$ cat config.mk
export PLATFORM = asap7
export DESIGN_NAME = keypad_encoder
export DESIGN_NICKNAME = d
export VERILOG_FILES = /design/src/rtl/keypad_encoder.sv
export SDC_FILE = /design/constraint.sdc
export NUM_CORES = 1
export LEC_CHECK = 0
export BUFFER_PORTS_ARGS = -buffer_cell BUFx2_ASAP7_75t_R
export CAP_MARGIN = 5
export CELL_PAD_IN_SITES_DETAIL_PLACEMENT = 1
export CELL_PAD_IN_SITES_GLOBAL_PLACEMENT = 2
export CORE_ASPECT_RATIO = 0.5
export CORE_MARGIN = 1
export CORE_UTILIZATION = 43
export CORNER = BC
export CTS_BUF_LIST = BUFx2_ASAP7_75t_R BUFx4_ASAP7_75t_R BUFx8_ASAP7_75t_R
export CTS_CLUSTER_SIZE = 16
export DETAILED_ROUTE_END_ITERATION = 16
export GPL_TIMING_DRIVEN = 0
export PLACE_DENSITY_LB_ADDON = 0.1
export SETUP_SLACK_MARGIN = 5.0
export SLEW_MARGIN = 10
export SYNTH_ARGS = -nofsm -noshare
export SYNTH_HDL_FRONTEND = slang
export SYNTH_SLANG_ARGS = --single-unit
$ cat constraint.sdc
# times in ps, capacitances in fF
create_clock -name clk -period 270 [get_ports clk]
set_input_delay 54 -clock clk [delete_from_list [all_inputs] [get_ports clk]]
set_output_delay 54 -clock clk [all_outputs]
set_load 0.5 [all_outputs]
$ cat src/rtl/keypad_encoder.sv
// Keypad front end: synchronizes and debounces ten digit buttons into a
// 4-bit key code (digit+1, 0 = idle) with multi-key rejection.
module keypad_encoder #(
    parameter int DEBOUNCE_CYCLES = 16
) (
    input  logic       clk,
    input  logic       rst_n,
    input  logic [9:0] keys_raw,
    output logic [3:0] key_code,
    output logic       key_valid,
    output logic       multi_err
);

    localparam int CW = $clog2(DEBOUNCE_CYCLES + 1);
    localparam logic [CW-1:0] LAST = CW'(DEBOUNCE_CYCLES - 1);

    typedef enum logic [1:0] {
        S_IDLE,
        S_DEB_PRESS,
        S_PRESSED,
        S_DEB_RELEASE
    } state_t;

    logic [9:0]    r_s1;
    logic [9:0]    r_s2;
    state_t        r_state;
    logic [3:0]    r_cand;
    logic [CW-1:0] r_cnt;
    logic [3:0]    r_code;
    logic          r_valid;
    logic          r_multi;

    state_t        w_state_nxt;
    logic [3:0]    w_cand_nxt;
    logic [CW-1:0] w_cnt_nxt;
    logic [3:0]    w_code_nxt;
    logic          w_valid_nxt;

    logic [9:0]    w_sample;
    logic          w_any;
    logic          w_multi;
    logic          w_one;
    logic [3:0]    w_idx;
    logic [9:0]    w_cand_oh;
    logic          w_match;
    logic          w_last;

    assign w_sample  = r_s2;
    assign w_any     = |w_sample;
    // Clearing the lowest set bit leaves something only if 2+ bits are set
    assign w_multi   = |(w_sample & (w_sample - 10'd1));
    assign w_one     = w_any & ~w_multi;
    assign w_cand_oh = 10'd1 << r_cand;
    assign w_match   = (w_sample == w_cand_oh);
    assign w_last    = (r_cnt == LAST);

    always_comb begin
        w_idx = 4'd0;
        for (int i = 0; i < 10; i++) begin
            if (w_sample[i]) begin
                w_idx = 4'(i);
            end
        end
    end

    always_ff @(posedge clk or negedge rst_n) begin
        if (!rst_n) begin
            r_s1 <= '0;
            r_s2 <= '0;
        end else begin
            r_s1 <= keys_raw;
            r_s2 <= r_s1;
        end
    end

    always_ff @(posedge clk or negedge rst_n) begin
        if (!rst_n) begin
            r_state <= S_IDLE;
            r_cand  <= '0;
            r_cnt   <= '0;
            r_code  <= '0;
            r_valid <= 1'b0;
            r_multi <= 1'b0;
        end else begin
            r_state <= w_state_nxt;
            r_cand  <= w_cand_nxt;
            r_cnt   <= w_cnt_nxt;
            r_code  <= w_code_nxt;
            r_valid <= w_valid_nxt;
            r_multi <= w_multi;
        end
    end

    always_comb begin
        w_state_nxt = r_state;
        w_cand_nxt  = r_cand;
        w_cnt_nxt   = r_cnt;
        w_code_nxt  = r_code;
        w_valid_nxt = 1'b0;
        unique case (r_state)
            S_IDLE: begin
                if (w_one) begin
                    w_cand_nxt  = w_idx;
                    w_cnt_nxt   = CW'(1);
                    w_state_nxt = S_DEB_PRESS;
                end else begin
                    w_cnt_nxt = '0;
                end
            end
            S_DEB_PRESS: begin
                if (w_match) begin
                    if (w_last) begin
                        w_state_nxt = S_PRESSED;
                        w_code_nxt  = r_cand + 4'd1;
                        w_valid_nxt = 1'b1;
                        w_cnt_nxt   = '0;
                    end else begin
                        w_cnt_nxt = r_cnt + CW'(1);
                    end
                end else begin
                    w_state_nxt = S_IDLE;
                    w_cnt_nxt   = '0;
                end
            end
            S_PRESSED: begin
                // Extra or changed keys are ignored until a full release
                if (!w_any) begin
                    w_cnt_nxt   = CW'(1);
                    w_state_nxt = S_DEB_RELEASE;
                end
            end
            S_DEB_RELEASE: begin
                if (!w_any) begin
                    if (w_last) begin
                        w_code_nxt  = 4'd0;
                        w_state_nxt = S_IDLE;
                        w_cnt_nxt   = '0;
                    end else begin
                        w_cnt_nxt = r_cnt + CW'(1);
                    end
                end else begin
                    w_state_nxt = S_PRESSED;
                    w_cnt_nxt   = '0;
                end
            end
        endcase
    end

    assign key_code  = r_code;
    assign key_valid = r_valid;
    assign multi_err = r_multi;

endmodule
==> results of run 1 <==
-- cells by family (layout without fill, tap and decap cells) --
logic type / after synthesis / after routing
adders and majority gates: 2 / 2
and+or+nand+nor: 83 / 83
other: 1 / 37
xor gates and xnor gates: 3 / 3
DFF: 37 / 37
buffers and inverters: 44 / 69
AOI/OAI and AO/OA: 52 / 52
-- critical path, delay by kind of cell (launching register included) --
family | cells | cell delay [ps]
AOI/OAI and AO/OA | 4 | 92
and+or+nand+nor | 2 | 66
DFF | 1 | 61
-- synth_stat cells, drive strengths merged --
| library cell | instances |
|---|---|
| NAND3 | 1 |
| AND2 | 12 |
| AO32 | 2 |
| OR2 | 3 |
| AO22 | 1 |
| AND3 | 13 |
| MAJ | 2 |
| NAND2 | 10 |
| NOR2 | 14 |
| NOR3 | 2 |
| XNOR2 | 1 |
| TIEHI | 1 |
| BUF | 9 |
| AND5 | 7 |
| OA21 | 13 |
| OA211 | 3 |
| OA222 | 1 |
| AO21 | 15 |
| OR3 | 13 |
| OA22 | 2 |
| DFFASRHQN | 37 |
| AO221 | 6 |
| INV | 35 |
| AND4 | 7 |
| AOI21 | 4 |
| XOR2 | 2 |
| AO31 | 1 |
| OAI22 | 1 |
| OA31 | 1 |
| OAI21 | 2 |
| OR5 | 1 |
-- through the flow --
stage	util	std cells	setup slack, ps	cell area, um2	hold WS (ps)
after CTS	0.511	327	37.7	37.1	8.09
after detailed placement	0.501	319	40.3	36.3	31.2
after global routing	0.511	327	32.9	37.1	6.81
after floorplan	-	258	54.3	33.8	30.8
final	0.511	327	36.9	37.1	8.97
after global placement	0.501	319	42.9	36.3	30.9
-- final timing paths --
path	endpoint
worst min-delay path	r_s1[6]
min in group asynchronous	r_s1[6]
worst min register to register	r_s2[9]
worst max-delay path	r_cand[0]
worst max register to register	r_cand[0]
max in group asynchronous	r_cnt[3]
-- power breakdown --
group | leakage (nW) | switching (mW) | total (mW) | internal, mW
registers | 4.12 | 0.00766 | 0.161 | 0.153
clock network | 0.554 | 0.0734 | 0.128 | 0.0541
logic | 14.5 | 0.0538 | 0.0987 | 0.0448
-- layer usage --
metal,vias to the layer above,GRT usage,share of wire
M4,9,0.0302,0.074
M1,852,-,-
M3,75,0.125,0.47
M7,-,0,0
M6,0,0,0
M2,1223,0.152,0.44
M5,0,0.00879,0.0086
-- sequential cells by signal, summed over array words and instances (netlist names) --
register,flops
r_cand,4
key_valid,1
r_s1,10
r_state,2
multi_err,1
key_code,4
r_s2,10
r_cnt,5
-- final cells by class --
cell class                      instances  area [um2]  share of cell area
Sequential cell                        37        14.0               0.378
Clock buffer                            6       0.583              0.0157
Timing Repair Buffer                   17        1.24              0.0334
Inverter                               35        1.53              0.0413
Tie cell                               37        1.62              0.0437
Buffer                                  9        1.20              0.0323
Multi-Input combinational cell        140        15.4               0.416
Clock inverter                          2       0.175             0.00472
Tap cell                               44        1.28              0.0346
==> impl_metrics.tcl, run 1 <==
set metrics [dict create \
    period_share 0.863 \
    floorplan.die.height_um 8.12 \
    netlist_top_cells_area "DFFASRHQNx1_ASAP7_75t_R (44%), INVx1_ASAP7_75t_R (4.8%), OA21x2_ASAP7_75t_R (4.1%), NOR2x1_ASAP7_75t_R (3.8%), AND3x1_ASAP7_75t_R (3.5%)" \
    synth-seq-area-share 0.435 \
    setup_repair_after_global_routing_missed_its_margin "no" \
    finClkSkew_ps 2.27 \
    area_growth_synth_to_finish_pct 15.1 \
    post_dr_vias_cell 6.60 \
    antenna_diode_count 0 \
    largest_family_of_logic_cells_by_synthesized_area "simple AND/OR/NAND/NOR gates" \
    grt_pass1_vias 2022 \
    critical_path.slowest_cell "DFFASRHQNx1_ASAP7_75t_R" \
    numClockSinks 37 \
    drt_first_pass_iters 3 \
    ys_warn_count 1 \
    grt.overflow.total 0 \
    outcome "finished clean" \
    synth-compound-area-share 0.188 \
    synth_simple_gate_area_share 0.268 \
    m3WireLength_um 276 \
    die_width_um 14.2 \
    wl_per_cell_um 1.78 \
    clk_root_buffer_cell "BUFx4_ASAP7_75t_R" \
    timing.rr.start "r_s2[0]" \
    initial_util 0.444 \
    placement.io_buffers 17 \
    cellPowerDensity_nw_per_um2 10400 \
    worst_slew_margin_rel 0.613 \
    timing.critical_path.fanout_max 7 \
    crit_chain "AND5x2 -> OA211x2 -> AO21x2 -> AND5x2 -> OA211x2 -> AOI21x1" \
    endpoint_kind "flip-flop" \
    die-area_um2 116 \
    synthXorXnorAreaFrac 0.0149 \
    tightest_slew_ps 124 \
    clk-insertion-delay-late_ps 42 \
    setup_viol_count_final 0 \
    drt_antenna_net_count 0 \
    totalNegativeSetupSlack_ps 0 \
    critPathMaxStageDelay_ps 61 \
    ctsHoldBuffers 0 \
    synthAdderAreaFrac 0.00815 \
    cap_violations 0 \
    r2r_cells 6 \
    placement_rows 22 \
    min_delay_path_depth 1 \
    syn_inst 222 \
    report.final.slew_viol_count 0 \
    p_leak_nw 19.1 \
    req_time_crit_path_ps 299 \
    cts_htree_levels 2 \
    post_cts_resized 0 \
    synthDistinctLibCells 41 \
    final_layout_size_suffix_gt1_frac 0.307 \
    clock.fmax_ghz 4.29 \
    place_congestion 0.516 \
    launching_instance_or_port_of_the_critical_path "r_s2[0]" \
    layout.nets 294 \
    synth_largest_area_cell "DFFASRHQNx1_ASAP7_75t_R" \
    cts-root-to-sink-buffers 2 \
    holdCritPathClass "primary input to flip-flop" \
    detail_route.wirelength.m2_um 257 \
    tritoncts "built" \
    finalWorstPathRequiredPeriod_ps 233 \
    yosys_register_bits 37 \
    nFillCells 503 \
    global_route_usage_sum 0.0646 \
    crit_arrival_ps 262 \
    syn_avg_cell_area_um2 0.145 \
    yosys.area.top_type_share 0.435 \
    cts.repair_timing.setup_buffer_count 0 \
    drt_drc_violations_left 0 \
    total_vias_in_the_final_route 2159 \
    maximum_number_of_pins_on_one_net_before_global_route_repair 38 \
    hold_viol_final 0 \
    cts_made_buffers 5 \
    hold_path.startpoint "keys_raw[6]" \
    dpl_wire_length_um 448 \
    wl_m4_um 43 \
    clkSlewWorstSetupHoldPaths_ps 17 \
    worstSetupStartpointType "flip-flop" \
    core_area_um2 72.5 \
    drt_first_iter_violations 40 \
    ir_drop_uv 2890 \
    grt_first_pass_wirelength_um 942 \
    top_level_ports 18 \
    final_wirelength_um 583 \
    final_cell_mix "DFFASRHQNx1_ASAP7_75t_R (37), TIEHIx1_ASAP7_75t_R (37), INVx1_ASAP7_75t_R (35)" \
    power.total_mw 0.387 \
    regToRegSetupSlack_ps 37 \
    critical_path_class "flip-flop to flip-flop" \
    post_synth_instance_area_um2 32.2 \
]
(Power assumes the default switching activity.)
==> inputs of run 2 (changes only) <==
--- a/config.mk
+++ b/config.mk
@@ -9,7 +9,7 @@
 export CAP_MARGIN = 5
 export CELL_PAD_IN_SITES_DETAIL_PLACEMENT = 1
 export CELL_PAD_IN_SITES_GLOBAL_PLACEMENT = 2
-export CORE_ASPECT_RATIO = 0.5
+export CORE_ASPECT_RATIO = 1.2
 export CORE_MARGIN = 1
 export CORE_UTILIZATION = 43
 export CORNER = BC
==> run 2 against run 1 <==
Effect of this change: cell count increased by 7.3%; die area decreased by 1.7%; first-iteration DRC count increased by 35%; setup slack got worse by 0.29 ps; sequential share of layout area decreased by 0.64 points; combinational power about the same; flip-flop and latch count unchanged; non-clock buffer count unchanged; clock-buffer cell count unchanged; critical path type unchanged; largest cell class unchanged; highest routed layer unchanged.
==> impl_metrics.tcl, run 2 (synthesis results as in run 1) <==
set metrics [dict create \
    cts-root-to-sink-buffers 2 \
    dp_cells 343 \
    core_area_um2 71.9 \
    final_cell_count_no_fill 351 \
    cap_violations 0 \
    critical_path.slowest_cell "DFFASRHQNx1_ASAP7_75t_R" \
    die-area_um2 114 \
    place_congestion 0.538 \
    cts_htree_levels 2 \
    totalNegativeSetupSlack_ps 0 \
    critPathMaxStageDelay_ps 63 \
    placement.io_buffers 17 \
    antenna_diode_count 0 \
    maximum_number_of_pins_on_one_net_before_global_route_repair 38 \
    final_layout_size_suffix_gt1_frac 0.307 \
    cts.repair_timing.setup_buffer_count 0 \
    placement_rows 34 \
    dpl_wire_length_um 452 \
    area_growth_synth_to_finish_pct 17.1 \
    hold_viol_final 0 \
    floorplan.die.height_um 11.5 \
    ir_drop_uv 2130 \
    postPlaceCellArea_um2 37.0 \
    layout.nets 294 \
    reg.largest.list "r_s1: 10 flops, r_s2: 10 flops, r_cnt: 5 flops" \
    finalWorstPathRequiredPeriod_ps 233 \
    final_wirelength_um 576 \
    drt_first_pass_iters 4 \
    holdCritPathClass "primary input to flip-flop" \
    ctsHoldBuffers 0 \
    worstSetupStartpointType "flip-flop" \
    power.total_mw 0.378 \
    total_vias_in_the_final_route 2156 \
    final_cell_mix "DFFASRHQNx1_ASAP7_75t_R (37), TIEHIx1_ASAP7_75t_R (37), INVx1_ASAP7_75t_R (35)" \
    period_share 0.864 \
    cellPowerDensity_nw_per_um2 10000 \
    global_route_usage_sum 0.0640 \
    drt_first_iter_violations 54 \
    post_dr_vias_cell 6.14 \
    clock.fmax_ghz 4.29 \
    wl_per_cell_um 1.64 \
    crit_arrival_ps 259 \
    clk-insertion-delay-late_ps 40 \
    timing.critical_path.fanout_max 7 \
    post_cts_resized 0 \
    req_time_crit_path_ps 296 \
    worst_slew_margin_rel 0.627 \
    initial_util 0.448 \
    finalInstanceArea_um2 37.7 \
    tightest_slew_ps 119 \
    outcome "finished clean" \
    tritoncts "built" \
    clk_root_buffer_cell "BUFx2_ASAP7_75t_R" \
    critical_path_class "flip-flop to flip-flop" \
    drt_drc_violations_left 0 \
    die_width_um 9.90 \
    crit_chain "AND5x2 -> OA211x2 -> AO21x2 -> AND5x2 -> OA211x2 -> AOI21x1" \
    cts_made_buffers 5 \
    final_core_util 0.525 \
    grt.overflow.total 0 \
    endpoint_kind "flip-flop" \
    grt_first_pass_wirelength_um 942 \
    finClkSkew_ps 4.00 \
    numClockSinks 37 \
    top_level_ports 18 \
    drt_antenna_net_count 0 \
    setup_repair_after_global_routing_missed_its_margin "no" \
    report.final.slew_viol_count 0 \
    p_leak_nw 19.1 \
    setup_viol_count_final 0 \
    clkSlewWorstSetupHoldPaths_ps 27 \
    grt_pass1_vias 2074 \
]
==> run 2: final timing paths <==
check	start	endpoint	slack (ps)	depth (start not counted)
worst min-delay path	keys_raw[8]	r_s1[8]	10	1
min in group asynchronous	rst_n	r_s1[6]	31	1
worst min register to register	r_s1[5]	r_s2[5]	28	1
worst max register to register	r_s2[0]	r_cand[0]	37	6
worst max-delay path	r_s2[0]	r_cand[0]	37	6
max in group asynchronous	rst_n	key_code[2]	212	1
==> run 2: power breakdown <==
| part | leakage (nW) | internal, mW | switching, mW | total [mW] |
|---|---|---|---|---|
| sequential | 4.12 | 0.153 | 0.00775 | 0.160 |
| clock | 0.484 | 0.0463 | 0.0731 | 0.119 |
| combinational | 14.5 | 0.0448 | 0.0537 | 0.0985 |
==> run 2: through the flow <==
step	hold slack (ps)	setup slack, ps
2_1_floorplan	30.8	54.3
6_report	10.3	36.6
5_1_grt	7.53	29.4
3_3_place_gp	30.9	41.6
3_5_place_dp	31.3	41.6
4_1_cts	9.66	36.2
==> run 2: cell type report <==
class / instances / area [um2]
Sequential cell: 37 / 14.0
Multi-Input combinational cell: 140 / 15.4
Tie cell: 37 / 1.62
Tap cell: 68 / 1.98
Buffer: 9 / 1.20
Clock buffer: 6 / 0.539
Clock inverter: 2 / 0.160
Inverter: 35 / 1.53
Fill cell: 510 / 34.2
Timing Repair Buffer: 17 / 1.24
==> run 2: routing by layer <==
layer / track usage / vias to the layer above / wire length, um
M3: 0.147 / 63 / 320
M2: 0.122 / 1226 / 214
M7: 0 / - / 0
M6: 0 / 0 / 0
M1: - / 852 / -
M5: 0.0214 / 0 / 15
M4: 0.0179 / 15 / 26
==> run 2: critical path: cells and delay by family, from the launching register on <==
family	cells	cell delay [ps]
flops	1	63
simple gates	2	65
compound gates	4	90
